[src/rtl/pipe_stage_buf.sv]
// pipe_stage_buf: generic pipeline stage register with a valid/ready handshake.
// Replaces the fixed per-stage latch pairs (IF/ID, ID/EX, EX/MEM, MEM/WB).
// Carries a payload and a control bundle. Empty slots present all-zero control,
// so downstream logic sees a NOP bubble.
//
// Parameters:
//   DATA_W  payload width
//   CTRL_W  control bundle width (all-zero means NOP)
//   SKID    1: two-entry skid buffer with registered in_ready
//           0: single entry with combinational in_ready
//   CNT_W   width of the saturating stall-cycle counter
//
// Ports:
//   clk, rst_n            clock (rising edge), asynchronous active-low reset
//   flush                 synchronous kill of every held entry
//   in_valid/in_ready     upstream handshake, with in_data/in_ctrl
//   out_valid/out_ready   downstream handshake, with out_data/out_ctrl
//   occ                   entries currently held (0..2)
//   stall_cnt             cycles with out_valid & !out_ready, saturating
module pipe_stage_buf #(
  parameter int unsigned DATA_W = 64,
  parameter int unsigned CTRL_W = 20,
  parameter int unsigned SKID   = 1,
  parameter int unsigned CNT_W  = 16
) (
  input  logic              clk,
  input  logic              rst_n,
  input  logic              flush,
  input  logic              in_valid,
  output logic              in_ready,
  input  logic [DATA_W-1:0] in_data,
  input  logic [CTRL_W-1:0] in_ctrl,
  output logic              out_valid,
  input  logic              out_ready,
  output logic [DATA_W-1:0] out_data,
  output logic [CTRL_W-1:0] out_ctrl,
  output logic [1:0]        occ,
  output logic [CNT_W-1:0]  stall_cnt
);

  typedef enum logic [1:0] {
    StEmpty = 2'd0,
    StOne   = 2'd1,
    StFull  = 2'd2
  } state_e;

  logic              w_in_fire;
  logic              w_out_fire;
  logic [DATA_W-1:0] r_head_data;
  logic [CTRL_W-1:0] r_head_ctrl;
  logic [CNT_W-1:0]  r_stall_cnt;

  assign w_in_fire  = in_valid & in_ready;
  assign w_out_fire = out_valid & out_ready;

  assign out_data  = r_head_data;
  assign out_ctrl  = out_valid ? r_head_ctrl : '0;
  assign stall_cnt = r_stall_cnt;

  if (SKID != 0) begin : g_skid
    state_e            r_state;
    logic              r_in_ready;
    logic [DATA_W-1:0] r_skid_data;
    logic [CTRL_W-1:0] r_skid_ctrl;

    // in_ready comes straight from a flop so the upstream ready path is cut.
    assign in_ready  = r_in_ready;
    assign out_valid = (r_state != StEmpty);
    assign occ       = r_state;

    always_ff @(posedge clk or negedge rst_n) begin
      if (!rst_n) begin
        r_state     <= StEmpty;
        r_in_ready  <= 1'b1;
        r_head_data <= '0;
        r_head_ctrl <= '0;
        r_skid_data <= '0;
        r_skid_ctrl <= '0;
      end else if (flush) begin
        // Flush wins over any same-cycle accept; the incoming beat is dropped.
        r_state     <= StEmpty;
        r_in_ready  <= 1'b1;
        r_head_data <= '0;
        r_head_ctrl <= '0;
        r_skid_data <= '0;
        r_skid_ctrl <= '0;
      end else begin
        unique case (r_state)
          StEmpty: begin
            if (w_in_fire) begin
              r_state     <= StOne;
              r_head_data <= in_data;
              r_head_ctrl <= in_ctrl;
            end
          end
          StOne: begin
            if (w_in_fire && w_out_fire) begin
              r_head_data <= in_data;
              r_head_ctrl <= in_ctrl;
            end else if (w_in_fire) begin
              // Downstream stalled: park the new beat behind the head.
              r_state     <= StFull;
              r_in_ready  <= 1'b0;
              r_skid_data <= in_data;
              r_skid_ctrl <= in_ctrl;
            end else if (w_out_fire) begin
              r_state <= StEmpty;
            end
          end
          StFull: begin
            if (w_out_fire) begin
              r_state     <= StOne;
              r_in_ready  <= 1'b1;
              r_head_data <= r_skid_data;
              r_head_ctrl <= r_skid_ctrl;
            end
          end
          default: begin
            r_state    <= StEmpty;
            r_in_ready <= 1'b1;
          end
        endcase
      end
    end
  end else begin : g_single
    logic r_valid;

    assign in_ready  = !r_valid | out_ready;
    assign out_valid = r_valid;
    assign occ       = {1'b0, r_valid};

    always_ff @(posedge clk or negedge rst_n) begin
      if (!rst_n) begin
        r_valid     <= 1'b0;
        r_head_data <= '0;
        r_head_ctrl <= '0;
      end else if (flush) begin
        r_valid     <= 1'b0;
        r_head_data <= '0;
        r_head_ctrl <= '0;
      end else if (w_in_fire) begin
        r_valid     <= 1'b1;
        r_head_data <= in_data;
        r_head_ctrl <= in_ctrl;
      end else if (w_out_fire) begin
        r_valid <= 1'b0;
      end
    end
  end

  // Stall counter ignores flush; only reset clears it.
  always_ff @(posedge clk or negedge rst_n) begin
    if (!rst_n) begin
      r_stall_cnt <= '0;
    end else if (out_valid && !out_ready && (r_stall_cnt != {CNT_W{1'b1}})) begin
      r_stall_cnt <= r_stall_cnt + CNT_W'(1);
    end
  end

endmodule

[config.mk]
export PLATFORM = asap7
export DESIGN_NAME = pipe_stage_buf
export DESIGN_NICKNAME = d
export VERILOG_FILES = /design/src/rtl/pipe_stage_buf.sv
export SDC_FILE = /design/constraint.sdc
export NUM_CORES = 1
export LEC_CHECK = 0
export ABC_AREA = 1
export BUFFER_PORTS_ARGS = -buffer_cell BUFx2_ASAP7_75t_R
export CORE_MARGIN = 1
export CORE_UTILIZATION = 32
export CORNER = BC
export DETAILED_ROUTE_END_ITERATION = 10
export PLACE_DENSITY = 0.58
export SLEW_MARGIN = 20
export SYNTH_ARGS = -nofsm -noshare
export SYNTH_HDL_FRONTEND = slang
export SYNTH_SLANG_ARGS = --single-unit
[constraint.sdc]
# times in ps, capacitances in fF
create_clock -name clk -period 270 [get_ports clk]
set_input_delay 40.5 -clock clk [delete_from_list [all_inputs] [get_ports clk]]
set_output_delay 40.5 -clock clk [all_outputs]
set_load 0.5 [all_outputs]
[asap7_excerpts/config.mk]
# From asap7/config.mk (excerpt)
# The design's config.mk overrides what is set with ?=.
export DONT_USE_CELLS          = *x1p*_ASAP7* *xp*_ASAP7*
export DONT_USE_CELLS          += SDF* ICG*
export IO_PLACER_H             ?= M4
export IO_PLACER_V             ?= M5
export MIN_ROUTING_LAYER       ?= M2
export MIN_CLK_ROUTING_LAYER   ?= M4
export MAX_ROUTING_LAYER       ?= M7
[asap7_excerpts/tech.lef]
# From asap7/lef/asap7_tech_1x_201209.lef (excerpt)
LAYER M1
  TYPE ROUTING ;
  DIRECTION VERTICAL ;
  PITCH 0.036 ;
  WIDTH 0.018 ;
END M1
LAYER M2
  TYPE ROUTING ;
  DIRECTION HORIZONTAL ;
  WIDTH 0.018 ;
  PITCH 0.045 0.036 ;
END M2
LAYER M3
  TYPE ROUTING ;
  DIRECTION VERTICAL ;
  PITCH 0.036 ;
  WIDTH 0.018 ;
END M3
LAYER M4
  TYPE ROUTING ;
  DIRECTION HORIZONTAL ;
  PITCH 0.048 ;
  WIDTH 0.024 ;
END M4
LAYER M5
  TYPE ROUTING ;
  DIRECTION VERTICAL ;
  PITCH 0.048 ;
  WIDTH 0.024 ;
END M5
LAYER M6
  TYPE ROUTING ;
  DIRECTION HORIZONTAL ;
  PITCH 0.064 ;
  WIDTH 0.032 ;
END M6
LAYER M7
  TYPE ROUTING ;
  DIRECTION VERTICAL ;
  PITCH 0.064 ;
  WIDTH 0.032 ;
  TYPE ROUTING ;
  DIRECTION VERTICAL ;
END M7
# From asap7/lef/asap7sc7p5t_28_R_1x_220121a.lef (excerpt)
SITE asap7sc7p5t
  CLASS CORE ;
  SIZE 0.054 BY 0.270 ;
END asap7sc7p5t
[asap7_excerpts/setRC.tcl]
# From asap7/setRC.tcl (excerpt)
# Resistance in kohm and capacitance in fF, per um of wire. Final timing uses extracted values instead.
set_layer_rc -layer M2 -resistance 4.62311E-02 -capacitance 1.84542E-01
set_layer_rc -layer M3 -resistance 3.63251E-02 -capacitance 1.53955E-01
set_layer_rc -layer M4 -resistance 2.03083E-02 -capacitance 1.89434E-01
set_layer_rc -layer M5 -resistance 1.93005E-02 -capacitance 1.71593E-01
set_layer_rc -layer M6 -resistance 1.18619E-02 -capacitance 1.76146E-01
set_layer_rc -layer M7 -resistance 1.25311E-02 -capacitance 1.47030E-01
set_wire_rc -signal -resistance 3.23151E-02 -capacitance 1.73323E-01
set_wire_rc -clock -resistance 5.13971E-02 -capacitance 1.44549E-01
[asap7_excerpts/cells.lib]
/* An excerpt, not the whole library; the values are those that the flow read. It holds, for a
   selection of cell families, the type with the most total area after synthesis. It also covers
   part of the worst setup path after layout. Some of that path's arcs have their delay table, with
   only the index points near the path's slews and loads. Units and nominal conditions, the same in
   each file, are given once. Everything else is left out. */
/* asap7/lib/NLDM/asap7sc7p5t_AO_RVT_FF_nldm_211120.lib.gz */
library (asap7sc7p5t_AO_RVT_FF_nldm_211120) {
  delay_model : table_lookup;
  capacitive_load_unit (1,ff);
  leakage_power_unit : "1pW";
  time_unit : "1ps";
  voltage_unit : "1V";
  nom_temperature : 0;
  nom_voltage : 0.77;
  operating_conditions (PVT_0P77V_0C) {
    process : 1;
    temperature : 0;
    voltage : 0.77;
  }
  cell (AO22x1_ASAP7_75t_R) {
    area : 0.13122;
    leakage_power () {
      value : 71.8776;
    }
    pin (Y) {
      direction : output;
      function : "(A1 * A2) + (B1 * B2)";
    }
    pin (A1) {
      direction : input;
      capacitance : 0.415121;
    }
    pin (A2) {
      direction : input;
      capacitance : 0.451093;
    }
    pin (B1) {
      direction : input;
      capacitance : 0.439486;
    }
    pin (B2) {
      direction : input;
      capacitance : 0.466129;
    }
  }
}
/* asap7/lib/NLDM/asap7sc7p5t_INVBUF_RVT_FF_nldm_220122.lib.gz */
library (asap7sc7p5t_INVBUF_RVT_FF_nldm_211120) {
  lu_table_template (delay_template_7x7_x1) {
    variable_1 : input_net_transition;
    variable_2 : total_output_net_capacitance;
  }
  cell (BUFx2_ASAP7_75t_R) {
    area : 0.0729;
    pin (Y) {
      direction : output;
      function : "A";
      timing () {
        related_pin : "A";
        timing_sense : positive_unate;
        timing_type : combinational;
        cell_fall (delay_template_7x7_x1) {
          index_1 ("10, 20");
          index_2 ("1.44, 2.88");
          values ( \
            "15.033, 17.2451", \
            "18.1586, 20.3794" \
          );
        }
      }
    }
    pin (A) {
      direction : input;
      capacitance : 0.577042;
    }
  }
  cell (BUFx4f_ASAP7_75t_R) {
    area : 0.11664;
    pin (Y) {
      direction : output;
      function : "A";
      timing () {
        related_pin : "A";
        timing_sense : positive_unate;
        timing_type : combinational;
        cell_rise (delay_template_7x7_x1) {
          index_1 ("10, 20");
          index_2 ("23.04, 46.08");
          values ( \
            "28.1012, 43.4944", \
            "30.6994, 46.1162" \
          );
        }
      }
    }
    pin (A) {
      direction : input;
      capacitance : 1.08995;
    }
  }
}
/* asap7/lib/NLDM/asap7sc7p5t_OA_RVT_FF_nldm_211120.lib.gz */
library (asap7sc7p5t_OA_RVT_FF_nldm_211120) {
  cell (OAI21x1_ASAP7_75t_R) {
    area : 0.11664;
    leakage_power () {
      value : 91.5746;
    }
    pin (Y) {
      direction : output;
      function : "(!A1 * !A2) + (!B)";
    }
    pin (A1) {
      direction : input;
      capacitance : 1.23921;
    }
    pin (A2) {
      direction : input;
      capacitance : 1.07892;
    }
    pin (B) {
      direction : input;
      capacitance : 1.37889;
    }
  }
}
/* asap7/lib/NLDM/asap7sc7p5t_SIMPLE_RVT_FF_nldm_211120.lib.gz */
library (asap7sc7p5t_SIMPLE_RVT_FF_nldm_250407) {
  lu_table_template (delay_template_7x7) {
    variable_1 : input_net_transition;
    variable_2 : total_output_net_capacitance;
  }
  cell (AND2x2_ASAP7_75t_R) {
    area : 0.08748;
    pin (Y) {
      direction : output;
      function : "(A * B)";
      timing () {
        related_pin : "B";
        timing_sense : positive_unate;
        timing_type : combinational;
        cell_rise (delay_template_7x7) {
          index_1 ("10, 20, 40");
          index_2 ("1.44, 2.88, 5.76");
          values ( \
            "16.0074, 18.5079, 22.8394", \
            "18.674, 21.1732, 25.5252", \
            "22.2, 24.7497, 29.1523" \
          );
        }
      }
    }
    pin (A) {
      direction : input;
      capacitance : 0.565527;
    }
    pin (B) {
      direction : input;
      capacitance : 0.577011;
    }
  }
  cell (NOR2x1_ASAP7_75t_R) {
    area : 0.08748;
    pin (Y) {
      direction : output;
      function : "(!A * !B)";
      timing () {
        related_pin : "B";
        timing_sense : negative_unate;
        timing_type : combinational;
        cell_fall (delay_template_7x7) {
          index_1 ("20, 40, 80");
          index_2 ("0.72, 1.44, 2.88");
          values ( \
            "8.81029, 11.4265, 15.6103", \
            "11.1162, 14.5169, 20.0074", \
            "14.1667, 18.6409, 25.8586" \
          );
        }
      }
    }
    pin (A) {
      direction : input;
      capacitance : 1.08944;
    }
    pin (B) {
      direction : input;
      capacitance : 1.10419;
    }
  }
}
/* asap7/lib/NLDM/asap7sc7p5t_SEQ_RVT_FF_nldm_220123.lib */
library (asap7sc7p5t_SEQ_RVT_FF_nldm_220123) {
  lu_table_template (delay_template_7x7) {
    variable_1 : input_net_transition;
    variable_2 : total_output_net_capacitance;
  }
  cell (DFFASRHQNx1_ASAP7_75t_R) {
    area : 0.37908;
    leakage_power () {
      value : 190.671;
    }
    pin (QN) {
      direction : output;
      function : "IQN";
      timing () {
        related_pin : "CLK";
        timing_sense : non_unate;
        timing_type : rising_edge;
        cell_rise (delay_template_7x7) {
          index_1 ("10, 20");
          index_2 ("2.88, 5.76");
          values ( \
            "47.8334, 57.5094", \
            "50.5411, 60.2201" \
          );
        }
      }
    }
    pin (CLK) {
      direction : input;
      capacitance : 0.503152;
    }
    pin (D) {
      direction : input;
      capacitance : 0.623429;
    }
    pin (RESETN) {
      direction : input;
      capacitance : 0.802909;
    }
    pin (SETN) {
      direction : input;
      capacitance : 1.16446;
    }
    ff (IQN,IQNN) {
      clear : "!SETN";
      clocked_on : "CLK";
      next_state : "!D";
      preset : "!RESETN";
    }
  }
}
* After elaboration in Yosys (flattened, before gate mapping) *
Cells that the tools add are included.
Widths: inputs -> output; s select.

storage, ports and cells
  input bits = 89
  memory bits (read-only) = 0
  bits in writable memories = 0
  bits in latches = 0
  flip-flop bits (word level) = 187
  output and inout port bits = 104
  memories = 0
  word-level logic and storage cells = 63

cells by class
  mux-type cells = 29
  bitwise logic cells = 2
  eq/ne operators = 11
  reductions and logical operators = 13
  shifts and indexed selects = 0
  magnitude comparators = 0
  multiply operators = 0
  $add $sub $neg = 1
  divide/modulo/power cells = 0

operators with widths
  cell                   number
  $mux 64                7
  $pmux 64 s3            1
  $mux 20                8
  $pmux 20 s3            1
  $add 16x1->16 const B  1
  $ne 16x16->1 const B   1
  $ne 3x3->1 const B     5
  $mux 2                 6
  $reduce_and 4->1       3
  $pmux 2 s3             1
  $reduce_bool 2->1      3
  $mux 1                 4
  $ne 2x2->1 const B     2
  $ne 4x4->1 const B     1
  $reduce_bool 4->1      1
  $logic_and 1x1->1      3
  $pmux 1 s3             1
  $reduce_and 3->1       1
  $and 1x1->1            2
  $eq 2x1->1 const B     1
  $eq 2x2->1 const B     1
  $logic_not 2->1        1
  $logic_not 1->1        1

* Logic depth before layout (Yosys ltp) *
  depth after elaboration = 7
  gate-level depth with buffers = 10
  gate-level depth less buffers = 8

* Worst setup path before layout *
No wires, ideal clock.

  path type = flip-flop to flip-flop
  start = reg r_stall_cnt[1] (netlist: stall_cnt[1])
  end = reg r_stall_cnt[11] (netlist: stall_cnt[11])
  slack = 64.9 ps
  setup time = 14.7 ps
  data arrival time = 190.4 ps
  stages on the path, launching flop included = 8
  cell sequence = DFFASRHQNx1 -> NOR2x1 -> NAND2x1 -> NOR2x2 -> AOI21x1 -> BUFx3 -> NAND2x1 -> XOR2x2

between the ends
  word-level cells in the longest chain between the ends = 2
  elaborated cells between the ends (all ways) = 3
  classes of those cells = 1 x add/sub; 1 x eq/ne; 1 x reduce/logical

RTL lines
  what                                                                   RTL line  source
  start: declaration                                                     51        logic [CNT_W-1:0] r_stall_cnt;
  start signal: assignment                                               156       r_stall_cnt <= r_stall_cnt + CNT_W'(1);
  parallel branches: the longest is 2 deep, another holds $add 16x1->16  n/a

Several ways; the timed one is not identified.
A chain may end at the register's enable or synchronous reset.

* Worst setup path after layout *
  start = reg g_skid.r_state[0] (netlist: occ[0])
  end = out out_ctrl[10]

between the ends
  word-level cells in the longest chain between the ends = 2

RTL lines
  what                      RTL line  source
  start: declaration        61        state_e r_state;
  start signal: assignment  73        r_state <= StEmpty;
  start signal: assignment  81        r_state <= StEmpty;
  start signal: assignment  91        r_state <= StOne;
  $reduce_bool 2->1         68        assign out_valid = (r_state != StEmpty);
  $mux 20                   57        assign out_ctrl = out_valid ? r_head_ctrl : '0;
  end: declaration          36        output logic [CTRL_W-1:0] out_ctrl,

No other way between the ends.

* Use of the excerpt's cells after synthesis *
cells by type
  library cell      number  area (um^2)
  DFFASRHQNx1       187     70.888
  OAI21x1           110     12.830
  AO22x1            84      11.022
  NOR2x1            109     9.535
  BUFx2             48      3.499
  AND2x2            9       0.787
  BUFx4f            5       0.583
  other types (16)  415     32.353
  all cells         967     141.499

* Worst setup path after layout, arc by arc *
Loads are pin plus wire capacitance. Wire resistance can move a delay away from a plain table lookup.

launch
  path type = flip-flop to output port
  clock arrival at the launching flip-flop = 67.6 ps

arcs
  library cell  timing arc  edge in and out  input wire delay (ps)  input slew (ps)  fanout  load (fF)  cell delay (ps)
  DFFASRHQNx1   CLK->QN     rise->rise       0.0                    13.3             4       3.71       51.3
  AND2x2        B->Y        rise->rise       0.3                    33.0             2       2.47       22.7
  BUFx4f        A->Y        rise->rise       0.2                    12.1             22      29.47      28.7
  NOR2x1        B->Y        rise->fall       7.5                    56.4             1       1.15       14.6
  BUFx2         A->Y        fall->fall       0.2                    17.3             1       0.68       16.1

at the end point
  data arrival time = 209.3 ps
  data required time = 229.5 ps
  slack = 20.2 ps

==> impl_summary.log <==
[metrics] GPL Wtd Cong: approximately 0.53
[metrics] drt drc: 0
[metrics] Tmin final: approximately 250 ps
[metrics] slowest library cell on the worst path: DFFASRHQNx1_ASAP7_75t_R
[metrics] sequential share of power: 36.1%
[metrics] number of detailed-route iterations in the first pass: 3
[metrics] async set-or-reset flop fraction in the synthesized netlist: 100%
[metrics] Detailed Route WL: between 3 and 4 mm
[metrics] power share of the clock group: 27.9%
[metrics] Logic pwr share: approximately 36%
[metrics] arrival time at the worst endpoint: between 200 and 250 ps
[metrics] transition time at the pin with the least slew margin: ~180 ps
[metrics] clock slew at reported path FFs: roughly 14 ps
[metrics] switching fraction of total power: 37.1%
[metrics] number of nets in the layout: ~1.6k
[metrics] clock sinks: between 150 and 200
[metrics] number of buffers created by CTS: 17
[metrics] critical path's largest stage delay: about 50 ps
[metrics] die height: ~23 um
[metrics] initial core utilization: between 30% and 40%
[metrics] fin crit share: 92.5%
[metrics] result of the run: finished clean
[metrics] count of state elements after synthesis: roughly 190
[metrics] Final TNS setup: 0 ps
[metrics] cells along the critical path: AND2x2, BUFx4f, NOR2x1, BUFx2
[metrics] number of setup violations in the final report: 0
[metrics] fraction of layout instances using a drive strength above 1: roughly 30%
[metrics] Cells after DPL: approximately 1.5k
[metrics] detail-routed net length per standard cell: 1.95 um
[metrics] Max H-tree Level: 4
[metrics] global router's overall resource usage: just under 8%
[metrics] floorplan row count: a little under 80
[metrics] IO buf count: ~190
[metrics] leakage power figure: ~80 nW
[metrics] final clock skew: 6.92 ps
[metrics] vias in the first global route: approximately 10k
[metrics] top_reg_cell synth: DFFASRHQNx1_ASAP7_75t_R
[metrics] Int Pwr: a little over 0.002 W
[metrics] HPWL reported at the end of detailed placement: ~2.1 mm
[metrics] commonest non-fill, non-tap cell in the layout: BUFx2_ASAP7_75t_R
[metrics] number of warnings printed during yosys synthesis: 1
[metrics] via total after detailed routing: 10.4k
[metrics] portion of the post-synthesis area used by sequential elements: between 50% and 60%
[metrics] worst supply voltage drop on vdd: 0.00656 V
[metrics] most used cells in the layout excluding fill and tap cells: BUFx2_ASAP7_75t_R, DFFASRHQNx1_ASAP7_75t_R, TIEHIx1_ASAP7_75t_R
[metrics] antenna diode count: 0
[metrics] number of max-slew violations in the final report: 0
[metrics] final instance count without filler cells: roughly 1.7k
[metrics] Req. time, crit path: between 200 and 250 ps
[metrics] instance count of the mapped netlist: approximately 970
[metrics] clock latency on the worst-skew pair: 68 ps
[metrics] endpoint type of the worst setup path: primary output
[metrics] global-route wire length before repair: 5.27 mm
[metrics] highest clock rate: between 4000 and 5000 MHz
[metrics] critical path start-end classification: register to primary output
[metrics] PD cells: between 15000 and 20000 nW/um2
[metrics] ANT nets after route: 0
[metrics] via-per-instance ratio: approximately 6.2
[metrics] switching power: roughly 0.0012 W
[metrics] First DRT Iteration DRCs: 211
[metrics] Avg Inst Size Synth: ~0.15 um2
[metrics] setup repair after global routing missed its margin: false
[metrics] Max Cap Viol: 0
[metrics] Area Growth Syn to Fin: 30.8%
[metrics] max_slew headroom: ~45%
[metrics] root buffer selected by CTS: BUFx4_ASAP7_75t_R
[metrics] startpoint class of the critical path: register
[metrics] area of the mapped netlist: 141 um2
[metrics] Hold Vio Cnt, Final: 0
[metrics] Die ar.: 530 um2
[metrics] maximum number of pins on one net before global-route repair: 87
[metrics] core area: 436 um2
[metrics] x dimension of the die: between 20 and 25 um
[metrics] total congestion overflow after global routing: 0
[metrics] largest fanout of any net on the critical path: 22
[metrics] buffer depth of the longest clock path: 2
[metrics] type of the worst min-delay path: input port to register
[metrics] number of different library cells in the post-synthesis netlist: 23
[metrics] clock tree from TritonCTS: done
[metrics] boundary pin count: about 190
-- sequential cells by signal, summed over array words and instances (netlist names) --
signal	flops
r_head_ctrl	20
in_ready	1
occ	2
g_skid.r_skid_data	64
out_data	64
g_skid.r_skid_ctrl	20
stall_cnt	16
-- final cells by class --
class | instances | area (um2)
fillers | 2184 | 250
flip-flops and latches | 187 | 70.9
multi-input cells | 534 | 57.4
repair buffers | 405 | 30.9
tie cells | 187 | 8.18
inverters | 178 | 7.83
well taps | 154 | 4.49
clock buffers | 21 | 4.30
clock inverters | 11 | 1.17
-- kinds of logic (layout without fill, tap and decap cells) --
kind of cell | Yosys count | in the layout | share of synthesized area [%]
simple gates | 170 | 170 | 10.7
compound gates | 354 | 354 | 28.7
flops | 187 | 187 | 50.1
buf+inv | 245 | 615 | 9.34
other cells | 1 | 187 | 0.0309
xor+xnor | 10 | 10 | 1.13
-- worst max-delay path, delay by kind of cell (launching register included) --
family                 cells  cell delay [ps]
buffers and inverters      2               45
and+or+nand+nor            2               37
DFF                        1               51
-- per-layer routing --
layer	global-route usage [%]	routed length [um]	vias up
M3	14.9	1560	519
M6	0	0	0
M7	0	0	-
M4	2.88	262	122
M5	2.28	104	0
M2	18.3	1350	5799
M1	-	-	4009
-- power groups by stage --
| stage | registers (W) | logic [W] | clock network (W) |
|---|---|---|---|
| 2_1_floorplan | 0.00118 | 0.000777 | 0 |
| 3_3_place_gp | 0.00119 | 0.00111 | 0 |
| 3_5_place_dp | 0.00119 | 0.00111 | 0 |
| 4_1_cts | 0.00117 | 0.00117 | 0.000921 |
| 5_1_grt | 0.00118 | 0.00124 | 0.000955 |
| 6_report | 0.00117 | 0.00116 | 0.000902 |
-- synthesized netlist by cell type, drive strengths merged, types with 3 or more instances --
cell type    n  share of area, %
INV        178               5.5
XOR2        10               1.1
AOI21       90               7.4
AO22        84               7.8
NAND2       44               2.7
AND3         3              0.19
AND2         9              0.56
BUF         67               3.8
NOR2       112               7.0
AO21        68               4.2
DFFASRHQN  187                50
OAI21      110               9.1
-- per-stage QoR --
stage	utilization [%]	hold slack (ps)	power, W	instance area [um2]	setup WS [ps]
2_1_floorplan	-	14.7	0.00196	150	64.9
3_3_place_gp	38.2	36.8	0.00229	167	42.2
3_5_place_dp	38.2	37.0	0.00230	167	41.8
4_1_cts	42.4	2.74	0.00326	185	4.02
5_1_grt	42.5	0.131	0.00337	185	5.61
6_report	42.5	6.00	0.00323	185	20.2
-- final timing paths --
check                              startpoint                      to  slack (ps)  cells past startpoint
min in group asynchronous               rst_n   g_skid.r_skid_ctrl[2]          10                      3
worst min-delay path              in_data[38]  g_skid.r_skid_data[38]           6                      4
worst min register to register  stall_cnt[15]           stall_cnt[15]          37                      1
worst max-delay path                   occ[0]            out_ctrl[10]          20                      4
max in group asynchronous               rst_n  g_skid.r_skid_data[53]         193                      4
worst max register to register         occ[0]         r_head_ctrl[16]          43                      8
-- timing repair --
item / 4_1_cts / 5_1_grt
endpoints found under the setup margin: 6 / 14
setup buffers: 1 / 1
hold endpoints to repair: 207 / 8
hold buffers: 171 / 6
gates resized for setup: 0 / 2
No activity file was read; power rests on OpenSTA's default activity.
